<file path="src/rtl/cache_port_arbiter_pkg.sv">
// Shared definitions for the cache port arbiter and the cache controller
// requesters that drive it.
package cache_port_arbiter_pkg;

  typedef enum logic {
    REQ_READ  = 1'b0,
    REQ_WRITE = 1'b1
  } req_type_e;

endpackage

</file>
<file path="src/rtl/rr_arbiter.sv">
// Combinational round-robin picker: grants the first requester at or above
// ptr (wrapping), returning a one-hot grant and its encoded index.
module rr_arbiter #(
  parameter int N    = 4,
  parameter int LG_N = 2
) (
  input  logic [N-1:0]    req,
  input  logic [LG_N-1:0] ptr,
  input  logic            enable,
  output logic [N-1:0]    grant,
  output logic [LG_N-1:0] grant_idx
);

  // N is a power of two, so the LG_N-bit sum wraps modulo N for free.
  always_comb begin
    logic [LG_N-1:0] idx;
    logic            found;
    grant     = '0;
    grant_idx = '0;
    found     = 1'b0;
    idx       = '0;
    for (int k = 0; k < N; k++) begin
      idx = ptr + LG_N'(k);
      if (enable && !found && req[idx]) begin
        found      = 1'b1;
        grant[idx] = 1'b1;
        grant_idx  = idx;
      end
    end
  end

endmodule

</file>
<file path="src/rtl/cache_port_arbiter.sv">
// Shares one cache SRAM port among NUM_REQ requesters with round-robin
// fairness; at most one read response is outstanding at a time.
module cache_port_arbiter
  import cache_port_arbiter_pkg::*;
#(
  parameter int NUM_REQ    = 4,
  parameter int LG_NUM_REQ = 2,
  parameter int WIDTH      = 128,
  parameter int LG_DEPTH   = 6
) (
  input  logic                        clk,
  input  logic                        rst_n,
  input  logic [NUM_REQ-1:0]          req_valid,
  output logic [NUM_REQ-1:0]          req_ready,
  input  logic [NUM_REQ-1:0]          req_write,
  input  logic [NUM_REQ*LG_DEPTH-1:0] req_addr,
  input  logic [NUM_REQ*WIDTH-1:0]    req_wdata,
  output logic                        resp_valid,
  input  logic                        resp_ready,
  output logic [LG_NUM_REQ-1:0]       resp_id,
  output logic [WIDTH-1:0]            resp_rdata,
  output logic                        ram_en,
  output logic                        ram_we,
  output logic [LG_DEPTH-1:0]         ram_addr,
  output logic [WIDTH-1:0]            ram_din,
  input  logic [WIDTH-1:0]            ram_dout
);

  logic [LG_NUM_REQ-1:0] rr_ptr_q, rr_ptr_d;
  logic                  resp_valid_q, resp_valid_d;
  logic [LG_NUM_REQ-1:0] resp_id_q, resp_id_d;

  logic                  can_issue;
  logic [NUM_REQ-1:0]    grant;
  logic [LG_NUM_REQ-1:0] grant_idx;
  logic                  grant_valid;
  logic                  grant_is_write;

  // Any SRAM access while a response is held would overwrite ram_dout, so
  // granting stops until the consumer takes it; nothing is granted in reset.
  assign can_issue = rst_n && (!resp_valid_q || resp_ready);

  rr_arbiter #(
    .N    (NUM_REQ),
    .LG_N (LG_NUM_REQ)
  ) u_rr_arbiter (
    .req       (req_valid),
    .ptr       (rr_ptr_q),
    .enable    (can_issue),
    .grant     (grant),
    .grant_idx (grant_idx)
  );

  assign grant_valid    = |grant;
  assign grant_is_write = req_type_e'(req_write[grant_idx]) == REQ_WRITE;

  always_comb begin
    req_ready = grant;
    ram_en    = grant_valid;
    ram_we    = 1'b0;
    ram_addr  = '0;
    ram_din   = '0;
    if (grant_valid) begin
      ram_we   = grant_is_write;
      ram_addr = req_addr[grant_idx*LG_DEPTH +: LG_DEPTH];
      ram_din  = req_wdata[grant_idx*WIDTH +: WIDTH];
    end
  end

  // A read granted in the same cycle a response is consumed keeps
  // resp_valid high and simply retags it with the new requester.
  always_comb begin
    rr_ptr_d     = rr_ptr_q;
    resp_valid_d = resp_valid_q;
    resp_id_d    = resp_id_q;
    if (grant_valid) begin
      rr_ptr_d = grant_idx + LG_NUM_REQ'(1);
    end
    if (grant_valid && !grant_is_write) begin
      resp_valid_d = 1'b1;
      resp_id_d    = grant_idx;
    end else if (resp_valid_q && resp_ready) begin
      resp_valid_d = 1'b0;
    end
  end

  always_ff @(posedge clk or negedge rst_n) begin
    if (!rst_n) begin
      rr_ptr_q     <= '0;
      resp_valid_q <= 1'b0;
      resp_id_q    <= '0;
    end else begin
      rr_ptr_q     <= rr_ptr_d;
      resp_valid_q <= resp_valid_d;
      resp_id_q    <= resp_id_d;
    end
  end

  assign resp_valid = resp_valid_q;
  assign resp_id    = resp_id_q;
  assign resp_rdata = ram_dout;

endmodule

</file>
<file path="config.mk">
export PLATFORM = asap7
export DESIGN_NAME = cache_port_arbiter
export DESIGN_NICKNAME = d
export VERILOG_FILES = /design/src/rtl/cache_port_arbiter_pkg.sv /design/src/rtl/rr_arbiter.sv /design/src/rtl/cache_port_arbiter.sv
export SDC_FILE = /design/constraint.sdc
export NUM_CORES = 1
export LEC_CHECK = 0
export CAP_MARGIN = 10
export CORE_AREA = 1.2 1.2 31.5 31.7
export CORNER = TC
export CTS_CLUSTER_DIAMETER = 15
export DETAILED_ROUTE_END_ITERATION = 8
export DIE_AREA = 0 0 32.7 32.9
export DONT_BUFFER_PORTS = 1
export PLACE_DENSITY = 0.3
export SLEW_MARGIN = 25
export SYNTH_ARGS = -nofsm -noshare
export SYNTH_HDL_FRONTEND = slang
export SYNTH_HIERARCHICAL = 1
export SYNTH_MINIMUM_KEEP_SIZE = 0
export SYNTH_SLANG_ARGS = --single-unit
</file>
<file path="constraint.sdc">
# times in ps, capacitances in fF
create_clock -name clk -period 1060 [get_ports clk]
set_input_delay 265 -clock clk [delete_from_list [all_inputs] [get_ports clk]]
set_output_delay 265 -clock clk [all_outputs]
set_load 2 [all_outputs]
</file>
Yosys cells after proc, flatten, opt, wreduce, memory -nomap -nowiden. Cells that the tools add are included.

Shifts and indexed selects: 2. $add $sub $neg: 4. Order comparisons: 9. Multiply operators: 1. Divide/modulo/power cells: 0. Reductions and logical operators: 22. Bitwise gates (word level): 3. Multiplexer cells: 34. Equality and inequality tests: 0.

Operators with widths (count): 512-bit by 10-bit indexed part select with 128-bit output (1); 128-bit 2-to-1 mux (1); 24-bit by 6-bit indexed part select with 6-bit output (1); 4-bit 2-to-1 mux (4); 2-bit by 3-bit less-than comparator with 1-bit output (second input constant) (5); 1-bit 2-to-1 mux (15); 1-bit logical AND (14); 4-bit OR (3); 1-bit binary-select mux with 2-bit select (5); 1-bit demux with 2-bit select (4); 2-bit by 1-bit greater-or-equal comparator with 1-bit output (second input constant) (4); 2-bit 2-to-1 mux (4); 6-bit 2-to-1 mux (1); 1-bit zero test (5); 2-bit by 1-bit adder with 2-bit output (second input constant) (2); 2-bit adder (second input constant) (2); 2-bit by 2-bit multiplier with 4-bit output (second input constant) (1); 4-bit OR reduction (1); 2-bit nonzero test (1); 1-bit logical OR (1).

Word-level logic and storage cells: 78. Latch bits: 0. Output and inout port bits: 271. Register bits: 5. Bits of input ports: 675. Memories: 0. ROM bits: 0. RAM bits: 0.

Longest topological paths before layout. Gate-level depths: netlist of the first run.

Depth in word-level cells: 22. Mapped depth: 14. Mapped depth without buffers: 11.

Modules after synthesis. Netlist of the first run, hierarchy kept.

By module, submodules not included: cache_port_arbiter (times used 1, cells an instance 1071, seq. area each 1.895 sq um, area an instance 95.805 sq um); rr_arbiter (times used 1, cells an instance 62, seq. area each 0.000 sq um, area an instance 5.949 sq um).

Worst setup path before layout of the first run. No wires, ideal clock.

Path kind: input -> output. Start: input port req_valid[2]. End: output port ram_din[78]. Arrival time: 582.5 ps. Stages: 12. Buffers on the path: 3. Path slack: 212.5 ps. Data required time: 795.0 ps. Path through: NAND2x1 > OA211x2 > AO21x1 > AND2x2 > AND4x1 > AO21x1 > BUFx3 > BUFx3 > BUFx2 > AND2x2 > AO21x1 > OA211x2.

Longest elaborated chain between the ends: 18. Elaborated cells between the ends (all ways): 35. Those cells by class: 1 x shift; 20 x mux; 3 x bitwise; 11 x reduce/logical.

Ends and longest elaborated chain: start: declaration (line cache_port_arbiter.sv:13) `input logic [NUM_REQ-1:0] req_valid,`; 1-bit binary-select mux with 2-bit select (line rr_arbiter.sv:24) `if (enable && !found && req[idx]) begin`; 1-bit 2-to-1 mux (implied by the code) (line rr_arbiter.sv:24); 1-bit logical AND (line rr_arbiter.sv:24); 1-bit 2-to-1 mux (line rr_arbiter.sv:24); 1-bit zero test (line rr_arbiter.sv:24); 1-bit logical AND (2 in a row) (line rr_arbiter.sv:24); 1-bit 2-to-1 mux (line rr_arbiter.sv:24); 1-bit zero test (line rr_arbiter.sv:24); 1-bit logical AND (2 in a row) (line rr_arbiter.sv:24); 1-bit 2-to-1 mux (line rr_arbiter.sv:24); 1-bit zero test (line rr_arbiter.sv:24); 1-bit logical AND (2 in a row) (line rr_arbiter.sv:24); 2-bit 2-to-1 mux * (line rr_arbiter.sv:24); named net grant_idx[1] (line cache_port_arbiter.sv:35) `logic [LG_NUM_REQ-1:0] grant_idx;`; 512-bit by 10-bit indexed part select with 128-bit output * (line cache_port_arbiter.sv:66) `ram_din = req_wdata[grant_idx*WIDTH +: WIDTH];`; 128-bit 2-to-1 mux * (line cache_port_arbiter.sv:63) `if (grant_valid) begin`; end: declaration (line cache_port_arbiter.sv:25) `output logic [WIDTH-1:0] ram_din,`.

Mark *: on every way through the listed nets, which the timed path passes. The rest lies on a longest branch. The select of a mux whose other input is x is not followed.

Worst setup path in the final report of the first run.
Start: input port req_valid[2]. End: output port ram_din[85].

Longest elaborated chain between the ends: 18. Elaborated cells between the ends (all ways): 35. Those cells by class: 1 x shift; 20 x mux; 3 x bitwise; 11 x reduce/logical.

Ends and longest elaborated chain: 1-bit binary-select mux with 2-bit select (line rr_arbiter.sv:24); 1-bit 2-to-1 mux (implied by the code) (line rr_arbiter.sv:24); 1-bit logical AND (line rr_arbiter.sv:24); 1-bit 2-to-1 mux (line rr_arbiter.sv:24); 1-bit zero test (line rr_arbiter.sv:24); 1-bit logical AND (2 in a row) (line rr_arbiter.sv:24); 1-bit 2-to-1 mux (line rr_arbiter.sv:24); 1-bit zero test (line rr_arbiter.sv:24); 1-bit logical AND (2 in a row) (line rr_arbiter.sv:24); 1-bit 2-to-1 mux (line rr_arbiter.sv:24); 1-bit zero test (line rr_arbiter.sv:24); 1-bit logical AND (2 in a row) (line rr_arbiter.sv:24); 4-bit 2-to-1 mux * (line rr_arbiter.sv:24); named net req_ready[2] (line cache_port_arbiter.sv:14) `output logic [NUM_REQ-1:0] req_ready,`; 4-bit OR reduction * (line cache_port_arbiter.sv:54) `assign grant_valid = |grant;`; named net ram_en (line cache_port_arbiter.sv:22) `output logic ram_en,`; 128-bit 2-to-1 mux * (line cache_port_arbiter.sv:63).

Marked as above.

==> results of run 1 <==
## cells by family after synthesis
| family | synth area share (%) |
|---|---|
| compound gates | 42.3 |
| xor+xnor | 0.315 |
| buf+inv | 18.0 |
| flops | 1.86 |
| other cells | 0.0430 |
| simple gates | 37.5 |
## stage by stage
stage | power [mW] | std cells | setup WS (ps)
2_1_floorplan | 0.576 | 1137 | 213
3_3_place_gp | 0.633 | 1202 | 113
3_5_place_dp | 0.631 | 1202 | 113
4_1_cts | 0.644 | 1206 | 112
5_1_grt | 0.668 | 1207 | 87.1
6_report | 0.634 | 1207 | 93.4
## placed cells by master, fill, tap and decap left out, types with 3 or more instances in the layout
master and count:
AND4x1 7, OR2x2 137, AND2x2 272, OA22x2 3
OA21x2 5, TIEHIx1 5, INVx1 14, OAI21x1 4
BUFx8 3, BUFx3 13, OR4x1 4, NAND2x1 7
OR3x1 3, AO21x1 276, OA211x2 144, DFFASRHQNx1 5
BUFx6f 6, AOI21x1 4
## flip-flops by register name, summed over array words and instances, names as in the netlist
signal and cells:
rr_ptr_q 2, resp_id 2, resp_valid 1
## power by group through the flow
stage / Sequential (mW) / Combinational (mW) / Clock [mW]
global route: 0.00996 / 0.645 / 0.0134
global placement: 0.00998 / 0.623 / 0
finish: 0.00986 / 0.611 / 0.0130
floorplan: 0.00986 / 0.567 / 0
CTS: 0.00987 / 0.621 / 0.0132
detailed placement: 0.00996 / 0.621 / 0
## area by class of cell
| cell class | instances | area, um2 | area share [%] |
|---|---|---|---|
| clock buffer | 4 | 0.598 | 0.622 |
| tie | 5 | 0.219 | 0.228 |
| timing repair buffer | 22 | 2.86 | 2.97 |
| sequential | 5 | 1.90 | 1.97 |
| inverter | 17 | 0.860 | 0.895 |
| tap | 281 | 8.19 | 8.53 |
| multi-input combinational | 873 | 81.5 | 84.8 |
## worst max-delay path by stage
| stage | end | start | slack (ps) |
|---|---|---|---|
| final | ram_din[85] | req_valid[2] | 93 |
| after global routing | ram_din[85] | req_valid[2] | 87 |
| after CTS | ram_din[101] | req_valid[2] | 112 |
| after detailed placement | ram_din[101] | req_valid[2] | 113 |
| after global placement | ram_din[101] | req_valid[2] | 113 |
| after floorplan | ram_din[78] | req_valid[2] | 213 |
## worst max-delay path: stages
cell	delay, ps
NAND2x1	8
OA211x2	43
AO21x1	36
AND2x2	30
AND4x1	20
OA22x2	33
OR4x1	45
BUFx10	35
BUFx6f	50
OA211x2	73
## per-layer routing
metal | vias to the layer above | routed length (um) | GRT usage [%]
M5 | 86 | 758 | 4.07
M4 | 593 | 1010 | 5.08
M7 | - | 0 | 0
M3 | 1026 | 2020 | 9.33
M6 | 6 | 96 | 1.03
M1 | 3338 | - | -
M2 | 4680 | 1770 | 10.3
==> impl_metrics.csv, run 1 <==
group,metric,value,unit
outcome,outcome,"finished, final reports clean",
cts,cts-resized-gates,0,
worst_setup_path,arrival,702,ps
die,dieArea,1080,um2
pwr,leakage,88.6,nW
die,initial_utilization,11.1,%
worst_setup_path,crit_path_end_kind,"output port",
die,die_h,32.9,um
worst_setup_path,cp-start-kind,"primary input",
sta,hold_violations,0,
sta,min_period,967,ps
sta,rsz0062_at_grt,"no",
grt,grt_pass1_vias,9247,
pwr,combPwrFrac,96.4,%
die,fp-row-count,112,
placed_design,gp_congestion,0.587,
synthesis,netlist_area,102,um2
synthesis,ys_top_cells_by_count,"AO21x1, AND2x2, BUFx2",
sta,fmax,1030,MHz
layout,nFillCells,3613,
synthesis,ys_ff_latch,5,
hold_path,min_path_cells,1,
worst_setup_path,reg2reg_setup_slack,504,ps
sta,setup_viol,0,
placed_design,dpl_cell_area,95.1,um2
sta,worst_pin_slew,184,ps
synthesis,ys_seq_area_share,1.86,%
drt,num_vias,9729,
pwr,pwr-share-seq,1.6,%
worst_setup_path,crit_type,"primary input to output port",
hold_path,hold_end,"resp_valid$_DFFE_PN0P_",
drt,post_drt_wl_per_cell,4.69,um
layout,post_route_cells_drive_above_1_share,64.1,%
die,fp.coreArea,914,um2
drt,ant_nets,0,
synthesis,synthArstFlopShare,100,%
synthesis,yosysTopAreaCellShare,23.9,%
synthesis,yosys_warnings,33,
placed_design,dp_hpwl,4880,um
hold_path,min_from,"resp_valid$_DFFE_PN0P_",
die,die_x,32.7,um
flow_run,drv_cap,0,
pwr,p_int,0.310,mW
layout,fin_util,10.5,%
pwr,power.switching,0.324,mW
cts,cts_buffers,3,
cts,cts.reportedPaths.clkPinSlew,9,ps
placed_design,numPortBuffers,0,
layout,diodes,0,
cts,cts_hold_buf,0,
worst_setup_path,rr_startpoint,"rr_ptr_q[0]$_DFFE_PN0P_",
synthesis,synthTopCellsByArea,"AO21x1, AND2x2, OA211x2",
drt,drc,0,
grt,grt_pass1_wl,7280,um
cts,clock_latency,41,ps
drt,finalWirelength,5660,um
drt,drt_iter0_drc,174,
sta,fin_setup_tns,0,ps
sta,slew-limit-headroom,42.6,%
pwr,powerDensity,6590,nW/um2
pwr,vdd_ir_drop_max,1.55,mV
synthesis,syn_area_per_cell,0.0898,um2
worst_setup_path,reg2reg_to,"resp_id[0]$_DFFE_PN0P_",
die,num_io_pins,946,
cts,cts_tree,"built",
worst_setup_path,critPathMaxFanout,89,
cts,htree_levels,1,
sta,maxSlewViolCount,0,
synthesis,yosysTopAreaCell,"AO21x1",
drt,vias_per_cell,8.06,
sta,finalCritPeriodShare,91.2,%
pwr,p_clk_share,2.0,%
cts,cts_sinks,5,
worst_setup_path,required,795,ps
synthesis,synth_most_common_cell,"AO21x1",
grt,grt-ovfl-total,0,
synthesis,synth.distinct_cells,24,
cts,cts_setup_buffers,0,
layout,final_cell_area,96.1,um2
cts,clockBufferDepth,2,
sta,skew,0.740,ps
grt,grt_start_max_net_pins,90,
cts,root_buffer,"BUFx8",
synthesis,syn-instance-count,1133,
synthesis,ys.flop_type,"DFFASRHQNx1",
hold_path,min_path_type,"flop to flop",
layout,final_nets,1602,
worst_setup_path,r2r_cells,11,
drt,dr.pass1.iters,5,
pwr,switching_share,51.1,%
grt,grt_usage,5.83,%
sta,whs,60.2,ps
layout,syn_to_final_growth,-5.55,%
(Power assumes the default switching activity.)
==> inputs of run 2 (changes only) <==
- SLEW_MARGIN: 25 -> default
- clock period: 1060 -> 1140 ps (I/O delays scaled with it)
==> run 2 against run 1 <==
  * Final cell count shrank 0.25%
  * Clock skew fell by 0.30 ps
  * Sequential power decreased by 6.9%
  * Count of clock-buffer cells in the layout unchanged
  * Via count rose by 0.96%
  * Critical endpoint is now ram_din[47]
  * Largest cell class unchanged
  * Clock power fell by 7%
==> impl_metrics.csv, run 2 (synthesis results as in run 1) <==
group,metric,value,unit
worst_setup_path,critPathLaunch,"req_valid[2]",
worst_setup_path,reg2reg_setup_slack,533,ps
cts,htree_levels,1,
grt,grt_pass1_vias,9253,
drt,dr.pass1.iters,3,
grt,grt-ovfl-total,0,
worst_setup_path,crit_type,"primary input to output port",
grt,grt_pass1_wl,7150,um
grt,grt_usage,5.69,%
layout,final_nets,1599,
outcome,outcome,"finished, final reports clean",
worst_setup_path,crit_path_end_kind,"output port",
sta,fmax,979,MHz
layout,fin_cells,1204,
cts,cts_setup_buffers,0,
die,dieArea,1080,um2
drt,ant_nets,0,
sta,worst_pin_slew,221,ps
die,fp-row-count,112,
worst_setup_path,critPathCapture,"ram_din[47]",
layout,final_cell_mix,"AO21x1, AND2x2, OA211x2",
worst_setup_path,critPathMaxFanout,109,
pwr,leakage,87.3,nW
hold_path,min_path_type,"flop to flop",
sta,maxSlewViolCount,0,
die,die_h,32.9,um
worst_setup_path,rr_startpoint,"rr_ptr_q[0]$_DFFE_PN0P_",
sta,hold_violations,0,
cts,cts.reportedPaths.clkPinSlew,9,ps
sta,min_period,1022,ps
cts,cts_sinks,5,
grt,grt_start_max_net_pins,110,
die,die_x,32.7,um
cts,clockBufferDepth,2,
placed_design,gp_congestion,0.580,
pwr,vdd_ir_drop_max,0.979,mV
layout,syn_to_final_growth,-6.15,%
cts,cts_tree,"built",
die,fp.coreArea,914,um2
worst_setup_path,reg2reg_to,"resp_id[0]$_DFFE_PN0P_",
layout,diodes,0,
drt,post_drt_wl_per_cell,4.59,um
pwr,power,0.589,mW
drt,finalWirelength,5530,um
drt,drt_iter0_drc,176,
pwr,powerDensity,6170,nW/um2
sta,setup_ws,118,ps
cts,clock_latency,41,ps
cts,cts_buffers,3,
drt,num_vias,9822,
worst_setup_path,arrival,737,ps
worst_setup_path,r2r_cells,11,
sta,rsz0062_at_grt,"no",
layout,post_route_cells_drive_above_1_share,64.0,%
cts,root_buffer,"BUFx8",
sta,skew,0.440,ps
cts,cts_hold_buf,0,
placed_design,numPortBuffers,0,
die,initial_utilization,11.1,%
die,num_io_pins,946,
placed_design,dp_cells,1200,
hold_path,min_from,"resp_valid$_DFFE_PN0P_",
flow_run,drv_cap,0,
sta,fin_setup_tns,0,ps
cts,cts-resized-gates,0,
sta,whs,60.3,ps
sta,slew-limit-headroom,31.1,%
worst_setup_path,cp-start-kind,"primary input",
sta,setup_viol,0,
worst_setup_path,required,855,ps
placed_design,place_ws,130,ps
sta,finalCritPeriodShare,89.6,%
layout,mostFrequentLayoutCell,"AO21x1",
drt,vias_per_cell,8.16,
drt,drc,0,
placed_design,dp_hpwl,4740,um
-- run 2: critical path: stages --
cell,delay [ps]
NAND2x1,11
OA211x2,33
AO21x1,31
AND2x2,27
AND4x1,30
AO21x2,50
INVx6,59
BUFx3,69
AO21x1,34
OR2x2,22
OA211x2,39
-- run 2: where the power goes --
group          leakage [nW]  switching (mW)  internal [mW]  total, mW
clock                 0.784         0.00239        0.00970     0.0121
combinational          85.7           0.300          0.268      0.568
sequential            0.866        0.000958        0.00822    0.00918
total                  87.3           0.303          0.286      0.589
-- run 2: area by class of cell --
class                   count  area [um2]
well taps                 281        8.19
fillers                  3572         819
inverters                  17       0.860
repair buffers             19        2.25
multi-input cells         873        81.5
tie cells                   5       0.219
clock buffers               4       0.598
flip-flops and latches      5        1.90
-- run 2: metal layers --
metal	routed length (um)	GRT usage, %	up-vias
M2	1630	9.52	4648
M5	792	4.30	86
M7	0	0	-
M1	-	-	3332
M3	2020	9.32	1114
M4	991	4.91	636
M6	98	1.03	6
-- run 2: worst min path at each step --
stage / endpoint / cells past startpoint
after global placement: resp_valid$_DFFE_PN0P_ / 1
final: resp_valid$_DFFE_PN0P_ / 1
after floorplan: resp_valid$_DFFE_PN0P_ / 1
after detailed placement: resp_valid$_DFFE_PN0P_ / 1
after global routing: resp_valid$_DFFE_PN0P_ / 1
after CTS: resp_valid$_DFFE_PN0P_ / 1
-- run 2: per-stage QoR --
step | util (%) | area (um2)
finish | 10.4 | 95.5
global route | 10.4 | 95.5
CTS | 10.4 | 95.5
detailed placement | 10.4 | 94.9
global placement | 10.4 | 94.9
floorplan | - | 102
==> inputs of run 3 (changes only) <==
- ABC_AREA: default -> 1
- clock period: 1140 -> 974 ps (I/O delays scaled with it)
==> run 3 against run 2 <==
  * Synthesized cell count is 9.3% lower
  * Wire length is 12% lower
  * Non-clock buffer count is 18 higher
  * Synthesized area is 5.6% higher
  * Register-to-register slack worse by 96 ps
  * Count of clock-buffer cells in the layout stayed put
  * First-iteration DRC count is 10% lower
  * Via count is 3.7% lower
  * Sequential share of layout area is 0.098 points lower
  * Worst hold slack worse by 3.3 ps
  * Critical path type unchanged
  * Critical endpoint is now ram_din[1]
==> impl_metrics.csv, run 3 <==
group,metric,value,unit
synthesis,synth.distinct_cells,25,
die,num_io_pins,946,
sta,fmax,1130,MHz
outcome,outcome,"finished, final reports clean",
cts,cts_hold_buf,0,
sta,hold_violations,0,
synthesis,synth_compound_area_share,65.1,%
worst_setup_path,cp_common_cell,"OA21x2",
cts,cts-resized-gates,0,
die,die_h,32.9,um
flow_run,drv_cap,0,
cts,cts_setup_buffers,0,
cts,root_buffer,"BUFx8",
cts,cts_sinks,5,
cts,clockBufferDepth,2,
cts,cts.reportedPaths.clkPinSlew,9,ps
sta,skew,0.995,ps
sta,rsz0062_at_grt,"no",
grt,grt_pass1_wl,6420,um
sta,slew-limit-headroom,38.3,%
layout,seq_area,1.90,um2
synthesis,synth_most_common_cell,"OA21x2",
grt,grt-ovfl-total,0,
layout,nFillCells,3507,
synthesis,synthXorXnorAreaFrac,0.448,%
drt,vias_per_cell,8.44,
synthesis,synthArstFlopShare,100,%
sta,worst_pin_slew,198,ps
grt,grt_usage,4.96,%
sta,finalCritPeriodShare,90.5,%
die,dieArea,1080,um2
synthesis,ys_seq_area_share,1.76,%
layout,final_nets,1516,
worst_setup_path,cpPeakStageDelay,47,ps
drt,wl_m4,951,um
cts,cts_tree,"built",
drt,dr.pass1.iters,4,
worst_setup_path,cp-start-kind,"primary input",
worst_setup_path,arrival,638,ps
worst_setup_path,worstPathCellList,"INVx1, NOR2x1, OAI21x1, NAND2x2, AOI21x1, NAND2x2, OAI21x1, BUFx6f, BUFx6f, OA21x2, OA21x2, OA21x2",
placed_design,dp_hpwl,4230,um
synthesis,synth_comb_area_leader,"compound AO/OA/AOI/OAI gates",
layout,diodes,0,
die,fp-row-count,112,
worst_setup_path,crit_type,"primary input to output port",
drt,wl_m3,1710,um
synthesis,ys_ff_latch,5,
worst_setup_path,cpMaxStageDelayCell,"OAI21x1",
cts,clock_latency,41,ps
synthesis,yosysTopAreaCellShare,33.3,%
sta,min_period,881,ps
layout,final_cell_mix,"OA21x2, OAI21x1, AOI21x1",
die,die_x,32.7,um
drt,ant_nets,0,
synthesis,yosysTopAreaCell,"OA21x2",
placed_design,gp_congestion,0.603,
layout,syn_to_final_growth,-6.52,%
layout,mostFrequentLayoutCell,"OA21x2",
worst_setup_path,crit_path_end_kind,"output port",
synthesis,yosys_warnings,33,
drt,finalWirelength,4860,um
layout,multi_input_area,84.3,um2
synthesis,synth_fa_ha_area_share,0,%
synthesis,synth_simple_gate_area_share,12.8,%
synthesis,netlist_area,107,um2
worst_setup_path,reg2reg_setup_slack,437,ps
synthesis,ys.flop_type,"DFFASRHQNx1",
cts,htree_levels,1,
drt,drt_iter0_drc,158,
sta,setup_viol,0,
synthesis,syn_area_per_cell,0.105,um2
worst_setup_path,critPathMaxFanout,50,
drt,num_vias,9462,
sta,maxSlewViolCount,0,
worst_setup_path,required,731,ps
grt,grt_start_max_net_pins,61,
grt,grt_pass1_vias,8900,
layout,post_route_cells_drive_above_1_share,58.6,%
synthesis,ys_top_cells_by_count,"OA21x2, BUFx2, OAI21x1",
drt,post_drt_wl_per_cell,4.33,um
drt,drc,0,
hold_path,min_path_type,"flop to flop",
synthesis,synthTopCellsByArea,"OA21x2, BUFx2, OAI22x1",
die,initial_utilization,11.8,%
sta,fin_setup_tns,0,ps
cts,cts_buffers,3,
drt,wl_m2,1390,um
synthesis,syn-instance-count,1028,
die,fp.coreArea,914,um2
placed_design,numPortBuffers,0,
==> run 3: cell count changes after synthesis, moves of 55 or more <==
| cell | delta |
|---|---|
| OA21x2 | +346 |
| OAI22x1 | +81 |
| AND2x2 | -187 |
| AO21x1 | -276 |
| OAI21x1 | +92 |
| BUFx2 | -55 |
| AOI21x1 | +89 |
| OA211x2 | -144 |
| OR2x2 | -137 |
==> run 3: critical path, delay by kind of cell <==
| kind | cells | cell delay, ps |
|---|---|---|
| AOI/OAI and AO/OA | 6 | 207 |
| buffers and inverters | 3 | 96 |
| and+or+nand+nor | 3 | 55 |
==> run 3: path summary, 6_finish.rpt <==
path / start / endpoint / cells past startpoint
worst min-delay path: rr_ptr_q[0]$_DFFE_PN0P_ / rr_ptr_q[0]$_DFFE_PN0P_ / 1
worst min register to register: rr_ptr_q[0]$_DFFE_PN0P_ / rr_ptr_q[0]$_DFFE_PN0P_ / 1
worst max-delay path: req_valid[2] / ram_din[1] / 12
max in group asynchronous: rst_n / resp_id[1]$_DFFE_PN0P_ / 0
min in group asynchronous: rst_n / resp_valid$_DFFE_PN0P_ / 0
worst max register to register: rr_ptr_q[0]$_DFFE_PN0P_ / resp_valid$_DFFE_PN0P_ / 13
==> run 3: stage by stage <==
stage	std cells	utilization, %	instance area, um2	setup WS (ps)	hold slack (ps)
2_1_floorplan	1032	-	108	198	54.8
3_3_place_gp	1117	10.9	99.9	106	56.9
3_5_place_dp	1117	10.9	99.9	105	57.5
4_1_cts	1121	11.0	100	105	57.6
5_1_grt	1121	11.0	100	80.0	59.3
6_report	1121	11.0	100	92.7	57.0
==> run 3: kinds of logic (layout without fill, tap and decap cells) <==
family                 after synthesis  after routing
buffers and inverters              252             60
AND/OR/NAND/NOR                    143            143
other                                1              5
XOR/XNOR                             3              3
flip-flops                           5              5
AO/OA/AOI/OAI                      624            624
==> run 3: layout make-up <==
class	count	area share [%]
repair buffers	37	4.09
inverters	19	1.15
well taps	281	8.16
clock buffers	4	0.595
multi-input cells	770	83.9
tie cells	5	0.218
flip-flops and latches	5	1.89
==> run 3: routing by layer <==
layer | GRT usage [%] | part of all wire, %
M2 | 8.66 | 29
M3 | 7.69 | 35
M4 | 4.37 | 20
M5 | 3.63 | 14
M6 | 1.18 | 2.3
M7 | 0 | 0
Power of run 3 is not shown: default switching activity piles up to over one toggle a cycle in this logic, so the estimate is an artifact.
